===== src/rtl/led_sweep_ctrl_if.sv =====
// Control/status bundle between a run scheduler (master) and the LED sweep sequencer (slave).
// Carries the start/stop request, latched run settings, busy/done status and the LED drive.
interface led_sweep_ctrl_if #(
    parameter int WIDTH = 8
);
    logic             i_start;
    logic [1:0]       i_mode;
    logic [3:0]       i_nsweeps;
    logic             i_stop;
    logic             o_busy;
    logic             o_done;
    logic [WIDTH-1:0] o_led;

    modport master (
        output i_start, i_mode, i_nsweeps, i_stop,
        input  o_busy, o_done, o_led
    );

    modport slave (
        input  i_start, i_mode, i_nsweeps, i_stop,
        output o_busy, o_done, o_led
    );
endinterface


===== src/rtl/led_sweep_ctrl.sv =====
// LED bank sequencer: plays a bounce/rotate/fill/blink pattern for a programmed number
// of sweeps (or continuously), each step held CLK_DIV clocks, with a start/busy/done handshake.
module led_sweep_ctrl #(
    parameter int WIDTH   = 8,
    parameter int CLK_DIV = 4
) (
    input  logic           i_clk,
    input  logic           i_reset,
    led_sweep_ctrl_if.slave bus
);

    typedef enum logic [1:0] {
        S_IDLE = 2'd0,
        S_RUN  = 2'd1,
        S_DONE = 2'd2
    } state_e;

    // Step index must reach 2*WIDTH-3 (bounce, WIDTH<=16).
    localparam int KW = 5;
    localparam int PW = (CLK_DIV > 1) ? $clog2(CLK_DIV) : 1;

    localparam logic [PW-1:0]    PRESC_LAST = PW'(CLK_DIV - 1);
    localparam logic [WIDTH-1:0] ONE        = WIDTH'(1);
    localparam logic [WIDTH-1:0] ONES       = '1;

    state_e           state_q, state_d;
    logic [1:0]       mode_q, mode_d;
    logic [3:0]       nsweeps_q, nsweeps_d;
    logic [3:0]       sweep_q, sweep_d;
    logic [KW-1:0]    k_q, k_d;
    logic [PW-1:0]    presc_q, presc_d;
    logic [WIDTH-1:0] led_q, led_d;

    function automatic logic [KW-1:0] last_step(input logic [1:0] m);
        case (m)
            2'd0:    last_step = KW'(2 * WIDTH - 3);
            2'd3:    last_step = KW'(1);
            default: last_step = KW'(WIDTH - 1);
        endcase
    endfunction

    function automatic logic [WIDTH-1:0] pattern(input logic [1:0] m, input logic [KW-1:0] k);
        logic [KW-1:0] pos;
        pos = (k < KW'(WIDTH)) ? k : KW'(2 * WIDTH - 2) - k;
        case (m)
            2'd0:    pattern = ONE << pos;
            2'd1:    pattern = ONE << k;
            // Shifting past WIDTH leaves zero, so the last fill step inverts to all ones.
            2'd2:    pattern = ~(ONES << (k + KW'(1)));
            default: pattern = (k == '0) ? ONES : '0;
        endcase
    endfunction

    always_comb begin
        // NOTE: every signal gets a default first so no path through the case infers a latch.
        state_d   = state_q;
        mode_d    = mode_q;
        nsweeps_d = nsweeps_q;
        sweep_d   = sweep_q;
        k_d       = k_q;
        presc_d   = presc_q;

        case (state_q)
            S_IDLE: begin
                if (bus.i_start) begin
                    state_d   = S_RUN;
                    mode_d    = bus.i_mode;
                    nsweeps_d = bus.i_nsweeps;
                    sweep_d   = '0;
                    k_d       = '0;
                    presc_d   = '0;
                end
            end
            S_RUN: begin
                if (presc_q == PRESC_LAST) begin
                    presc_d = '0;
                    if (k_q == last_step(mode_q)) begin
                        k_d     = '0;
                        sweep_d = sweep_q + 4'd1;
                        if (nsweeps_q != 4'd0 && sweep_d == nsweeps_q) begin
                            state_d = S_DONE;
                        end
                    end else begin
                        k_d = k_q + KW'(1);
                    end
                end else begin
                    presc_d = presc_q + PW'(1);
                end
                // Stop wins over everything and merges with a coincident natural finish.
                if (bus.i_stop) begin
                    state_d = S_DONE;
                end
            end
            S_DONE:  state_d = S_IDLE;
            default: state_d = S_IDLE;
        endcase

        led_d = (state_d == S_RUN) ? pattern(mode_d, k_d) : '0;
    end

    // NOTE: sequential state uses non-blocking assignments so all flops update from pre-edge values.
    always_ff @(posedge i_clk) begin
        if (i_reset) begin
            state_q   <= S_IDLE;
            mode_q    <= '0;
            nsweeps_q <= '0;
            sweep_q   <= '0;
            k_q       <= '0;
            presc_q   <= '0;
            led_q     <= '0;
        end else begin
            state_q   <= state_d;
            mode_q    <= mode_d;
            nsweeps_q <= nsweeps_d;
            sweep_q   <= sweep_d;
            k_q       <= k_d;
            presc_q   <= presc_d;
            led_q     <= led_d;
        end
    end

    assign bus.o_busy = (state_q == S_RUN);
    assign bus.o_done = (state_q == S_DONE);
    assign bus.o_led  = led_q;

endmodule


===== src/flat_wrapper.sv =====
// flat-port wrapper written by rule: the top's interface ports become plain ports
module led_sweep_ctrl_flat 
#(
    parameter int WIDTH   = 8,
    parameter int CLK_DIV = 4
)
  (i_clk, i_reset, bus_i_start, bus_i_mode, bus_i_nsweeps, bus_i_stop, bus_o_busy, bus_o_done, bus_o_led);
  led_sweep_ctrl_if #(.WIDTH(WIDTH)) bus_i ();
  input  logic i_clk;
  input  logic i_reset;
  input wire logic [$bits(bus_i.i_start)-1:0] bus_i_start;
  input wire logic [$bits(bus_i.i_mode)-1:0] bus_i_mode;
  input wire logic [$bits(bus_i.i_nsweeps)-1:0] bus_i_nsweeps;
  input wire logic [$bits(bus_i.i_stop)-1:0] bus_i_stop;
  output wire logic [$bits(bus_i.o_busy)-1:0] bus_o_busy;
  output wire logic [$bits(bus_i.o_done)-1:0] bus_o_done;
  output wire logic [$bits(bus_i.o_led)-1:0] bus_o_led;
  assign bus_i.i_start = bus_i_start;
  assign bus_i.i_mode = bus_i_mode;
  assign bus_i.i_nsweeps = bus_i_nsweeps;
  assign bus_i.i_stop = bus_i_stop;
  assign bus_o_busy = bus_i.o_busy;
  assign bus_o_done = bus_i.o_done;
  assign bus_o_led = bus_i.o_led;
  led_sweep_ctrl #(.WIDTH(WIDTH), .CLK_DIV(CLK_DIV)) u_core (.i_clk(i_clk), .i_reset(i_reset), .bus(bus_i));
endmodule

===== config.mk =====
export PLATFORM = asap7
export DESIGN_NAME = led_sweep_ctrl_flat
export DESIGN_NICKNAME = d
export VERILOG_FILES = /design/src/rtl/led_sweep_ctrl_if.sv /design/src/rtl/led_sweep_ctrl.sv /design/src/flat_wrapper.sv
export SDC_FILE = /design/constraint.sdc
export NUM_CORES = 1
export LEC_CHECK = 0
export ABC_AREA = 1
export CORE_MARGIN = 1.5
export CORE_UTILIZATION = 40
export CORNER = WC
export DETAILED_ROUTE_END_ITERATION = 16
export DONT_BUFFER_PORTS = 1
export MAX_ROUTING_LAYER = M5
export PLACE_DENSITY_LB_ADDON = 0.08
export SETUP_SLACK_MARGIN = 40.0
export SLEW_MARGIN = 20
export SYNTH_ARGS = -nofsm -noshare
export SYNTH_HDL_FRONTEND = slang
export SYNTH_SLANG_ARGS = --single-unit
export TNS_END_PERCENT = 100

===== constraint.sdc =====
# times in ps, capacitances in fF
create_clock -name i_clk -period 1469 [get_ports i_clk]
set_input_delay 73.45 -clock i_clk [delete_from_list [all_inputs] [get_ports i_clk]]
set_output_delay 73.45 -clock i_clk [all_outputs]
set_load 1 [all_outputs]

* After elaboration in Yosys (flattened, before gate mapping) *
Index checks and enable logic that the tools add are counted.
Widths: inputs -> output; s select.

storage, ports and cells
  word-level logic and storage cells = 66
  input bits = 10
  bits in registers = 27
  output and inout port bits = 10

operators by class
  equal/unequal tests = 12
  shift-type cells = 3
  reduce and logical (&&, ||, !) cells = 11
  multiplexer cells = 25
  bitwise gates (word level) = 2
  add/sub/neg operators = 5
  $lt $le $gt $ge = 1

operator list
  cell                 count
  $mux 5               6
  $pmux 8 s3           1
  $mux 2               9
  $pmux 4 s2           2
  $shl 1x5->8 const A  2
  $mux 4               3
  $add 5x1->5 const B  2
  $pmux 5 s2           1
  $eq 2x2->1 const B   4
  $mux 8               1
  $not 8->8            1
  $pmux 2 s2           2
  $shl 8x5->8 const A  1
  $eq 2x1->1 const B   3
  $logic_not 2->1      3
  $eq 5x5->1           1
  $logic_not 5->1      1
  $lt 5x4->1 const B   1
  $sub 4x5->5 const A  1
  $add 4x1->4 const B  1
  $eq 4x4->1           1
  $ne 2x1->1 const B   2
  $reduce_and 2->1     2
  $reduce_and 4->1     1
  7 further kinds      7

* Depth between registers and ports, before layout *
Gate-level depths: netlist of run 1.

  depth in word-level cells = 12
  gate-level depth with buffers = 15
  mapped depth without buffers = 15

* Worst setup path before layout of run 1 *
OpenSTA, ideal clock, no wires.

  path type = register to register
  start point = reg u_core.state_q[1]
  end point = reg u_core.led_q[1], in the netlist u_core.bus.o_led[1]
  period minus slack after synthesis = 562.5 ps
  library setup time = 30.0 ps
  required time = 1439.0 ps
  slack = 906.5 ps
  stages on the path, launching flop included = 15
  data arrival time = 532.5 ps
  path buffers = 0
  cells stage by stage = DFFHQNx1 -> INVx4 -> NOR2x2 -> NAND2x2 -> INVx4 -> OR3x1 -> OAI21x1 -> NAND2x2 -> NOR2x2 -> NAND2x1 -> NAND2x1 -> AOI21x1 -> OAI21x1 -> NOR2x2 -> AOI21x1

between the ends
  elaborated cells between the ends (all ways) = 27
  classes of those cells = add/sub: 2; order compare: 1; eq/ne: 4; shift: 3; mux: 11; bitwise: 2; reduce/logical: 4

RTL lines
  element                                          RTL line                                    source
  start: declaration                               led_sweep_ctrl.sv:26                        state_e state_q, state_d;
  start signal: assignment                         led_sweep_ctrl.sv:112                       state_q <= state_d;
  $eq 2x1->1 (*)                                   -
  named net bus_o_busy                             flat_wrapper.sv:15                          output wire logic [$bits(bus_i.o_busy)-1:0] bus_o_busy;
  $pmux 5 s2                                       led_sweep_ctrl.sv:63                        case (state_q)
  $add 5x1->5, or another cell as far along        led_sweep_ctrl.sv:49                        2'd2: pattern = ~(ONES << (k + KW'(1)));
  $shl 8x5->8 / $mux 5 (equally long branches)     led_sweep_ctrl.sv:49, led_sweep_ctrl.sv:44
  $not 8->8 / $shl 1x5->8 (equally long branches)  led_sweep_ctrl.sv:49, led_sweep_ctrl.sv:46
  $pmux 8 s3                                       led_sweep_ctrl.sv:45                        case (m)
  end signal: assignment                           led_sweep_ctrl.sv:118                       led_q <= led_d;
  end: declaration                                 led_sweep_ctrl.sv:32                        logic [WIDTH-1:0] led_q, led_d;

Mark *: on every way through the listed nets, which the timed path passes. The rest lies on a longest branch.
A chain may end at the register's enable or synchronous reset.

* Worst setup path in the final report of run 1 *
  start point = reg u_core.state_q[1]
  end point = reg u_core.led_q[1], in the netlist u_core.bus.o_led[1]

between the ends
  longest elaborated chain between the ends = 8
  elaborated cells between the ends (all ways) = 27
  classes of those cells = add/sub: 2; order compare: 1; eq/ne: 4; shift: 3; mux: 11; bitwise: 2; reduce/logical: 4

RTL lines
  element
  branches (longest 8 deep; another with $add 5x1->5)

Parallel ways; which one is timed is not known.

==> results of run 1 <==
[how the worst max path moves through the flow]
stage                            startpoint             endpoint  slack (ps)  depth (start not counted)
after floorplan           u_core.state_q[1]  u_core.bus.o_led[1]         906                         14
after global placement    u_core.state_q[1]  u_core.bus.o_led[2]         856                         10
after detailed placement  u_core.state_q[1]  u_core.bus.o_led[1]         857                         10
after CTS                 u_core.state_q[1]  u_core.bus.o_led[1]         840                         10
after global routing      u_core.state_q[1]  u_core.bus.o_led[3]         807                         10
final                     u_core.state_q[1]  u_core.bus.o_led[1]         839                         10
[layer usage]
metal	track usage (%)	vias up	share of wire, %
M5	1.353	0	3.0
M2	12.45	886	51
M7	-	-	0
M3	7.855	48	41
M6	-	0	0
M4	1.501	12	5.4
M1	-	753	-
[power groups by stage]
stage,registers [mW],clock network (mW),logic (mW)
5_1_grt,0.0193,0.00809,0.00855
2_1_floorplan,0.0199,0,0.00789
4_1_cts,0.0192,0.00763,0.00808
6_report,0.0192,0.00737,0.00806
3_3_place_gp,0.0199,0,0.00790
3_5_place_dp,0.0199,0,0.00786
[registers in the layout, summed over array words and instances, names as in the netlist]
signal / cells
u_core.nsweeps_q: 4
u_core.bus.o_led: 8
u_core.state_q: 2
u_core.sweep_q: 4
u_core.presc_q: 2
u_core.k_q: 5
u_core.mode_q: 2
[final cells by class]
cell class,count,share of cell area [%]
Clock buffer,4,0.9975
Inverter,49,7.731
Multi-Input combinational cell,156,57.11
Sequential cell,27,26.93
Tap cell,60,5.985
Timing Repair Buffer,5,1.247
[repair_timing]
| action | 4_1_cts | 5_1_grt |
|---|---|---|
| endpoints found under the setup margin | 0 | 0 |
| hold buffers | 4 | 1 |
| hold endpoints to repair | 7 | 1 |
[through the flow]
stage / hold WS, ps / worst slack, ps / util [%] / area (µm²) / std cells
after floorplan: 90.59 / 906.5 / - / 27.64 / 242
after global placement: 69.63 / 856.3 / 42.70 / 28.58 / 292
after detailed placement: 69.82 / 857.3 / 42.70 / 28.58 / 292
after CTS: 4.140 / 840.3 / 43.57 / 29.16 / 300
after global routing: 2.272 / 806.5 / 43.68 / 29.23 / 301
final: 7.911 / 838.9 / 43.68 / 29.23 / 301
[layout by cell type, fill, tap and decap left out, drive strengths merged]
cell type | Yosys | final
AND2 | 12 | 12
AO21 | 8 | 8
XOR2 | 10 | 10
AOI21 | 20 | 20
XNOR2 | 1 | 1
AND4 | 3 | 3
AOI22 | 1 | 1
AND3 | 7 | 7
INV | 49 | 49
NAND3 | 1 | 1
NAND2 | 24 | 24
BUF | 10 | 9
OR3 | 4 | 4
OA211 | 6 | 6
AOI211 | 1 | 1
NOR3 | 3 | 3
DFFHQN | 27 | 27
OA21 | 10 | 10
NOR2 | 28 | 28
AO32 | 1 | 1
OR2 | 4 | 4
OAI21 | 12 | 12
[cell families after synthesis]
| group | Yosys count | synth area share (%) |
|---|---|---|
| simple gates | 86 | 30.17 |
| compound gates | 59 | 23.84 |
| buf+inv | 59 | 11.13 |
| flops | 27 | 28.48 |
| xor+xnor | 11 | 6.382 |
[worst max-delay path, stage by stage, from the launching register on]
cell and delay (ps):
DFFHQNx1_ASAP7_75t_R 123, AND3x1_ASAP7_75t_R 92, INVx2_ASAP7_75t_R 54, AND3x1_ASAP7_75t_R 39
AOI21x1_ASAP7_75t_R 60, NOR3x2_ASAP7_75t_R 58, NAND2x2_ASAP7_75t_R 37, AOI21x1_ASAP7_75t_R 23
OAI21x1_ASAP7_75t_R 52, NOR2x2_ASAP7_75t_R 39, AOI21x1_ASAP7_75t_R 21
==> metrics.log, run 1 <==
[metrics] CTS tree: done
[metrics] final routed wire length divided by cell count: 1.532 µm
[metrics] net switching power figure: 0.01007 mW
[metrics] share of total power in sequential cells: 55.5%
[metrics] ratio of cells with drive above 1 in the final layout: 26.14%
[metrics] setup bufs post-CTS: 0
[metrics] Design Power: 0.03467 mW
[metrics] worst ir drop on vdd: 0.0003131 V
[metrics] Longest Clk Path Bufs: 2
[metrics] pin count of the biggest net entering global routing: 15
[metrics] Max transition margin: 51.79%
[metrics] post-detailed-route DRC marker count: 0
[metrics] fraction of synthesized cell area taken by the top area cell type: 28.48%
[metrics] class of the most critical setup path: reg2reg
[metrics] number of library cell types mapped by synthesis: 29
[metrics] total of warnings raised by yosys: 1
[metrics] terminus of the critical flop-to-flop path: u_core.bus.o_led[1]
[metrics] Worst R2R Path Depth: 10
[metrics] vias in the first global route: 1617
[metrics] count of cells along the worst hold path: 2
[metrics] endpoint class of the critical path: flop
[metrics] leakage power total: 353.8 nW
[metrics] number of nets produced by synthesis: 252
[metrics] number of buffers inserted by port buffering: 0
[metrics] M3 routed WL: 187 µm
[metrics] Mean Syn Cell Area: 0.1142 µm²
[metrics] vias per inst: 5.645
[metrics] post-synthesis to final-layout area growth: 5.748%
[metrics] half-perimeter wire length of the detailed placement result: 372.2 µm
[metrics] transition time of the tightest slew-check pin: 154.3 ps
[metrics] last weighted congestion value of the routability-driven placer: 0.5515
[metrics] count of H-tree levels built during CTS: 1
[metrics] cell accounting for the most synthesized area: DFFHQNx1_ASAP7_75t_R
[metrics] Antenna Nets Post-Route: 0
[metrics] achievable frequency: 1587 MHz
[metrics] Chip Width: 11.31 µm
[metrics] clock skew after layout: 11.22 ps
[metrics] filler instances: 350
[metrics] Die Area: 128.0 µm²
[metrics] clock-pin slew on the worst setup and hold paths: 77 ps
[metrics] switching part of the total power: 29.06%
[metrics] sequential cell area: 7.873 µm²
[metrics] synthesized instance count: 242
[metrics] master cell of the clock root buffer: BUFx2_ASAP7_75t_R
[metrics] Inserted Clock Buffers: 3
[metrics] worst r2r src: u_core.state_q[1]
[metrics] portion of the post-synthesis area used by sequential elements: 28.48%
[metrics] r2r setup slk: 839 ps
[metrics] proportion of power drawn by the clock network: 21.3%
[metrics] power density of the placed cells: 1186 nW/µm²
[metrics] result of the run: finished clean
[metrics] M2 wire length: 234 µm
[metrics] global routing usage summed across all routing layers: 6.133%
[metrics] critical path arrival: 683 ps
[metrics] min cycle time layout: 630.1 ps
[metrics] worst min-delay path category: in2reg
[metrics] post-route clock period utilization: 42.89%
[metrics] setup repair after global routing missed its margin: no
[metrics] cell row count: 30
[metrics] final hold violation count: 0
[metrics] Resize count post-CTS: 0
[metrics] number of register bits inferred by synthesis: 27
[metrics] startpoint of the most critical hold path: bus_i_stop
[metrics] Die H: 11.31 µm
[metrics] clock tree sinks: 27
[metrics] initial core utilization: 41.31%
[metrics] area of the placeable core: 66.92 µm²
[metrics] main flop type after synthesis: DFFHQNx1_ASAP7_75t_R
[metrics] Final nets: 252
[metrics] cells taking the most area after synthesis: DFFHQNx1_ASAP7_75t_R, AOI21x1_ASAP7_75t_R, NOR2x1_ASAP7_75t_R, INVx1_ASAP7_75t_R, NAND2x1_ASAP7_75t_R
[metrics] Critical Path RT: 1522 ps
[metrics] Pre-Repair DR Iteration Count: 2
[metrics] Routed WL: 461 µm
[metrics] internal power contribution: 0.02424 mW
[metrics] reported max-cap violation count: 0
[metrics] antenna diode count: 0
[metrics] global-route wire length before repair: 768 µm
[metrics] routed via count: 1699
[metrics] final sum of negative setup slack: 0 ps
[metrics] Async S/R FF share, synth: 0%
[metrics] destination of the worst hold path: u_core.state_q[1]
[metrics] final max-slew violation count: 0
[metrics] dominant cell by count in the synthesized netlist: INVx1_ASAP7_75t_R
[metrics] crit path max fanout: 9
[metrics] First DRT Iteration DRCs: 36
[metrics] number of primary I/O pins: 20
[metrics] clock insertion delay at the later pin of the skew report: 79 ps
[metrics] portion of total power attributed to combinational logic: 23.2%
[metrics] most instantiated cells after synthesis: INVx1_ASAP7_75t_R, DFFHQNx1_ASAP7_75t_R, NOR2x1_ASAP7_75t_R
[metrics] Post-Synthesis Cell Area: 27.64 µm²
[metrics] total setup violations reported at the end of the flow: 0
[metrics] Startpoint Class: flop
[metrics] area of the multi-input gates: 16.69 µm²
[metrics] aggregate global routing overflow: 0
[metrics] Detail Route M4 WL: 25 µm
No activity file was read; power rests on OpenSTA's default activity.
==> run 2: changes to the inputs <==
==> constraint.sdc (replaced) <==
# times in ps, capacitances in fF
create_clock -name i_clk -period 530 [get_ports i_clk]
set_input_delay 26.5 -clock i_clk [delete_from_list [all_inputs] [get_ports i_clk]]
set_output_delay 26.5 -clock i_clk [all_outputs]
set_load 1 [all_outputs]
==> metrics.log, run 2 (synthesis results as in run 1) <==
[metrics] result of the run: finished with violations
[metrics] failing checks: negative setup slack
[metrics] destination of the worst hold path: u_core.k_q[2]
[metrics] power density of the placed cells: 2974 nW/µm²
[metrics] worst ir drop on vdd: 0.0009915 V
[metrics] worst min-delay path category: in2reg
[metrics] min cycle time layout: 566.0 ps
[metrics] leakage power total: 514.1 nW
[metrics] achievable frequency: 1767 MHz
[metrics] CTS tree: done
[metrics] final routed wire length divided by cell count: 1.331 µm
[metrics] post-synthesis to final-layout area growth: 29.11%
[metrics] leading cell type in the layout, fill and taps excluded: BUFx2_ASAP7_75t_R
[metrics] dpl ws: -47.57 ps
[metrics] pin count of the biggest net entering global routing: 16
[metrics] initial core utilization: 41.31%
[metrics] reported max-cap violation count: 0
[metrics] antenna diode count: 0
[metrics] vias per inst: 5.440
[metrics] Critical Path RT: 585 ps
[metrics] Max transition margin: 59.44%
[metrics] count of cells along the worst hold path: 4
[metrics] global routing usage summed across all routing layers: 6.632%
[metrics] final sum of negative setup slack: -274.9 ps
[metrics] last weighted congestion value of the routability-driven placer: 0.5520
[metrics] number of buffers inserted by port buffering: 0
[metrics] final-layout worst hold slack: 8.336 ps
[metrics] worst setup path start: u_core.mode_q[1]
[metrics] final core utilization: 53.33%
[metrics] Slowest-stage cell, CP: DFFHQNx1_ASAP7_75t_R
[metrics] cells along the critical path: BUFx3 -> AOI21x1 -> INVx1 -> NAND3x1 -> BUFx3 -> OAI21x1 -> INVx1 -> AOI21x1 -> INVx2 -> NAND2x2 -> BUFx2 -> AOI21x1 -> NOR3x1 -> AOI21x1 -> AOI21x1
[metrics] transition time of the tightest slew-check pin: 129.8 ps
[metrics] Top cell by count, worst path: AOI21x1_ASAP7_75t_R
[metrics] crit path max fanout: 5
[metrics] total setup violations reported at the end of the flow: 8
[metrics] global-route wire length before repair: 840 µm
[metrics] critical path arrival: 621 ps
[metrics] Die H: 11.31 µm
[metrics] class of the most critical setup path: reg2reg
[metrics] ratio of cells with drive above 1 in the final layout: 45.40%
[metrics] area of the placeable core: 66.92 µm²
[metrics] setup repair after global routing missed its margin: yes
[metrics] post-route clock period utilization: 106.8%
[metrics] startpoint of the most critical hold path: i_reset
[metrics] Chip Width: 11.31 µm
[metrics] Startpoint Class: flop
[metrics] clock-pin slew on the worst setup and hold paths: 78 ps
[metrics] Pre-Repair DR Iteration Count: 3
[metrics] cell row count: 30
[metrics] final hold violation count: 0
[metrics] endpoint class of the critical path: flop
[metrics] vias in the first global route: 1910
[metrics] Post-Place Cell Area: 32.31 µm²
[metrics] Worst R2R Path Depth: 15
[metrics] worst r2r src: u_core.mode_q[1]
[metrics] clock tree sinks: 27
[metrics] clock insertion delay at the later pin of the skew report: 79 ps
[metrics] r2r setup slk: -36 ps
[metrics] number of flip-flops under the largest register name: 8
[metrics] Die Area: 128.0 µm²
[metrics] final critical-path setup slack: -35.98 ps
[metrics] most frequent cells in the layout: BUFx2_ASAP7_75t_R, INVx1_ASAP7_75t_R, DFFHQNx1_ASAP7_75t_R, NOR2x1_ASAP7_75t_R, AOI21x1_ASAP7_75t_R
[metrics] Routed WL: 499 µm
[metrics] Crit path largest cell delay: 116 ps
[metrics] Antenna Nets Post-Route: 0
[metrics] routed via count: 2040
[metrics] Longest Clk Path Bufs: 2
[metrics] post-detailed-route DRC marker count: 0
[metrics] filler instances: 406
[metrics] clock skew after layout: 11.01 ps
[metrics] Layout Cell Area excl Fill: 35.69 µm²
[metrics] aggregate global routing overflow: 0
[metrics] count of H-tree levels built during CTS: 1
[metrics] master cell of the clock root buffer: BUFx2_ASAP7_75t_R
[metrics] First DRT Iteration DRCs: 38
[metrics] number of primary I/O pins: 20
[metrics] Inserted Clock Buffers: 3
[metrics] final max-slew violation count: 0
[metrics] half-perimeter wire length of the detailed placement result: 409.2 µm
[metrics] Final nets: 326
[metrics] terminus of the critical flop-to-flop path: u_core.bus.o_led[1]
run 2: worst max path at each step:
stage | end | slack, ps | cells after the start
2_1_floorplan | u_core.bus.o_led[1] | -28 | 12
3_3_place_gp | u_core.bus.o_led[3] | -45 | 15
3_5_place_dp | u_core.bus.o_led[1] | -48 | 15
4_1_cts | u_core.bus.o_led[1] | -58 | 16
5_1_grt | u_core.bus.o_led[1] | -68 | 15
6_report | u_core.bus.o_led[1] | -36 | 15
run 2: where the power goes:
group | switching, mW | leakage [nW] | total (mW) | internal (mW)
clock | 0.0147 | 7.07 | 0.0255 | 0.0108
combinational | 0.0130 | 436 | 0.0280 | 0.0145
sequential | 0.00182 | 71.5 | 0.0526 | 0.0508
total | 0.0295 | 514 | 0.106 | 0.0761
run 2: per-layer routing:
metal  share of wire (%)  vias to the layer above  routed length [µm]  GRT usage, %
M1                     -                      902                   -             -
M2                    47                     1072                 234         12.77
M3                    45                       53                 227         9.696
M4                   5.6                       13                  28         1.245
M5                   1.6                        0                   8         1.023
M6                     0                        0                   0             -
M7                     0                        -                   0             -
run 2: worst max-delay path: cells and delay by family (launching register included):
kind / cells / cell delay (ps)
buffers and inverters: 6 / 178
flip-flops: 1 / 116
AO/OA/AOI/OAI: 6 / 154
AND/OR/NAND/NOR: 3 / 93
run 2: cell type report:
| type | instances | area [µm²] | share of cell area [%] |
|---|---|---|---|
| multi-input combinational | 156 | 16.94 | 47.47 |
| sequential | 27 | 7.873 | 22.06 |
| timing repair buffer | 79 | 6.415 | 17.97 |
| inverter | 49 | 2.289 | 6.413 |
| tap | 60 | 1.750 | 4.902 |
| clock buffer | 4 | 0.4228 | 1.185 |
run 2: timing repair:
| item | 4_1_cts | 5_1_grt |
|---|---|---|
| hold buffers | 18 | 1 |
| setup endpoints to repair | 9 | 9 |
| endpoints found under the hold margin | 20 | 1 |
| pin swaps | 20 | 15 |
| gates resized for setup | 10 | 1 |
| setup buffers | 9 | 3 |
run 2: stage by stage:
step                power, mW  std cells
finish                 0.1061        375
global route           0.1100        375
CTS                    0.1071        371
detailed placement    0.08007        340
global placement      0.08003        340
floorplan             0.07626        242
==> run 3: changes to the inputs <==
--- a/config.mk
+++ b/config.mk
@@ -13,6 +13,8 @@
 export DONT_BUFFER_PORTS = 1
 export MAX_ROUTING_LAYER = M5
 export PLACE_DENSITY_LB_ADDON = 0.08
+export RECOVER_POWER = 25
+export REMOVE_ABC_BUFFERS = 1
 export SETUP_SLACK_MARGIN = 40.0
 export SLEW_MARGIN = 20
 export SYNTH_ARGS = -nofsm -noshare
==> metrics.log, run 3 (synthesis results as in run 1) <==
[metrics] setup repair after global routing missed its margin: yes
[metrics] final core utilization: 51.79%
[metrics] Die Area: 128.0 µm²
[metrics] sequential cell area: 7.873 µm²
[metrics] Die H: 11.31 µm
[metrics] number of flip-flops under the largest register name: 8
[metrics] Pre-Repair DR Iteration Count: 2
[metrics] reported max-cap violation count: 0
[metrics] peak-usage layer in the global routing report: M2
[metrics] CTS tree: done
[metrics] final hold violation count: 0
[metrics] cell row count: 30
[metrics] endpoint class of the critical path: flop
[metrics] Inserted Clock Buffers: 3
[metrics] critical path arrival: 634 ps
[metrics] failing checks: negative setup slack
[metrics] Critical Path RT: 588 ps
[metrics] aggregate global routing overflow: 0
[metrics] final critical-path setup slack: -46.35 ps
[metrics] Global Route M2 Usage: 12.94%
[metrics] Startpoint Class: flop
[metrics] pin count of the biggest net entering global routing: 17
[metrics] clock skew after layout: 12.88 ps
[metrics] clock insertion delay at the later pin of the skew report: 83 ps
[metrics] worst ir drop on vdd: 0.001197 V
[metrics] vias per inst: 5.501
[metrics] filler instances: 390
[metrics] number of primary I/O pins: 20
[metrics] post-synthesis to final-layout area growth: 25.37%
[metrics] final max-slew violation count: 0
[metrics] M3 Track Usage GR: 9.573%
[metrics] First DRT Iteration DRCs: 52
[metrics] DP Cell Count: 339
[metrics] Antenna Nets Post-Route: 0
[metrics] routed via count: 2008
[metrics] antenna diode count: 0
[metrics] M4 layer usage reported by global route: 1.245%
[metrics] global routing usage summed across all routing layers: 6.675%
[metrics] last weighted congestion value of the routability-driven placer: 0.5522
[metrics] number of standard cells in the final layout excluding fillers: 365
[metrics] half-perimeter wire length of the detailed placement result: 417.9 µm
[metrics] count of H-tree levels built during CTS: 1
[metrics] clock tree sinks: 27
[metrics] ratio of cells with drive above 1 in the final layout: 43.61%
[metrics] class of the most critical setup path: reg2reg
[metrics] number of buffers inserted by port buffering: 0
[metrics] Max transition margin: 58.44%
[metrics] vias in the first global route: 1917
[metrics] master cell of the clock root buffer: BUFx2_ASAP7_75t_R
[metrics] final routed wire length divided by cell count: 1.375 µm
[metrics] post-route clock period utilization: 108.7%
[metrics] crit path max fanout: 5
[metrics] leakage power total: 478.3 nW
[metrics] Chip Width: 11.31 µm
[metrics] transition time of the tightest slew-check pin: 133.0 ps
[metrics] Final nets: 316
[metrics] post-detailed-route DRC marker count: 0
[metrics] clock-pin slew on the worst setup and hold paths: 85 ps
[metrics] Longest Clk Path Bufs: 2
[metrics] achievable frequency: 1735 MHz
[metrics] min cycle time layout: 576.4 ps
[metrics] dpl ws: -36.25 ps
[metrics] Routed WL: 502 µm
[metrics] final-layout worst hold slack: 5.073 ps
[metrics] initial core utilization: 41.31%
[metrics] area of the multi-input gates: 16.83 µm²
[metrics] area of the placeable core: 66.92 µm²
[metrics] global-route wire length before repair: 853 µm
[metrics] leading cell type in the layout, fill and taps excluded: BUFx2_ASAP7_75t_R
[metrics] result of the run: finished with violations
[metrics] worst min-delay path category: in2reg
[metrics] most frequent cells in the layout: BUFx2_ASAP7_75t_R, INVx1_ASAP7_75t_R, DFFHQNx1_ASAP7_75t_R, NOR2x1_ASAP7_75t_R, AOI21x1_ASAP7_75t_R
[metrics] power density of the placed cells: 3330 nW/µm²
[metrics] total setup violations reported at the end of the flow: 8
[run 3: metal layers]
layer / up-vias / wire, µm
M7: - / 0
M6: 0 / 0
M5: 0 / 8
M4: 13 / 24
M3: 47 / 227
M2: 1067 / 242
M1: 881 / -
[run 3: what timing repair did]
item | CTS | global route
endpoints found under the setup margin | 9 | 9
pin swaps | 13 | 7
hold buffers | 18 | 0
resized for setup | 7 | 4
endpoints found under the hold margin | 22 | 0
setup buffers | 3 | 1
[run 3: worst paths after layout]
path                                         from                  end  slack [ps]  depth (start not counted)
worst max-delay path             u_core.mode_q[1]  u_core.bus.o_led[2]         -46                         14
worst min-delay path                      i_reset     u_core.mode_q[0]           5                          4
worst max register to register   u_core.mode_q[1]  u_core.bus.o_led[2]         -46                         14
worst min register to register  u_core.sweep_q[3]    u_core.sweep_q[3]         123                          2
[run 3: layout make-up]
type / instances / share of cell area (%)
Multi-Input combinational cell: 156 / 48.55
Tap cell: 60 / 5.048
Clock buffer: 4 / 1.893
Sequential cell: 27 / 22.72
Timing Repair Buffer: 69 / 15.15
Inverter: 49 / 6.647
[run 3: report_power, final]
part / leakage [nW] / internal, mW / switching, mW
sequential: 71.5 / 0.0508 / 0.00181
clock: 12.7 / 0.0195 / 0.0159
combinational: 394 / 0.0140 / 0.0129
[run 3: worst max-delay path, cell delays in order (launching register included)]
cell and delay (ps):
DFFHQNx1_ASAP7_75t_R 117, BUFx3_ASAP7_75t_R 44, AOI21x1_ASAP7_75t_R 17, INVx1_ASAP7_75t_R 19, NAND3x1_ASAP7_75t_R 26, BUFx3_ASAP7_75t_R 36, OAI21x1_ASAP7_75t_R 18, OAI21x1_ASAP7_75t_R 33
NAND2x2_ASAP7_75t_R 33, BUFx3_ASAP7_75t_R 36, XOR2x2_ASAP7_75t_R 52, AOI21x1_ASAP7_75t_R 20, NOR3x1_ASAP7_75t_R 45, AOI21x1_ASAP7_75t_R 33, AOI21x1_ASAP7_75t_R 19
[run 3: stage by stage]
stage	instance area [µm²]	power (mW)	setup TNS (ps)
after global placement	32.13	0.07951	-206.6
after detailed placement	32.13	0.07965	-234.2
after global routing	34.66	0.1187	-533.4
after CTS	34.53	0.1158	-322.0
after floorplan	26.83	0.07426	-207.3
final	34.66	0.1154	-321.0
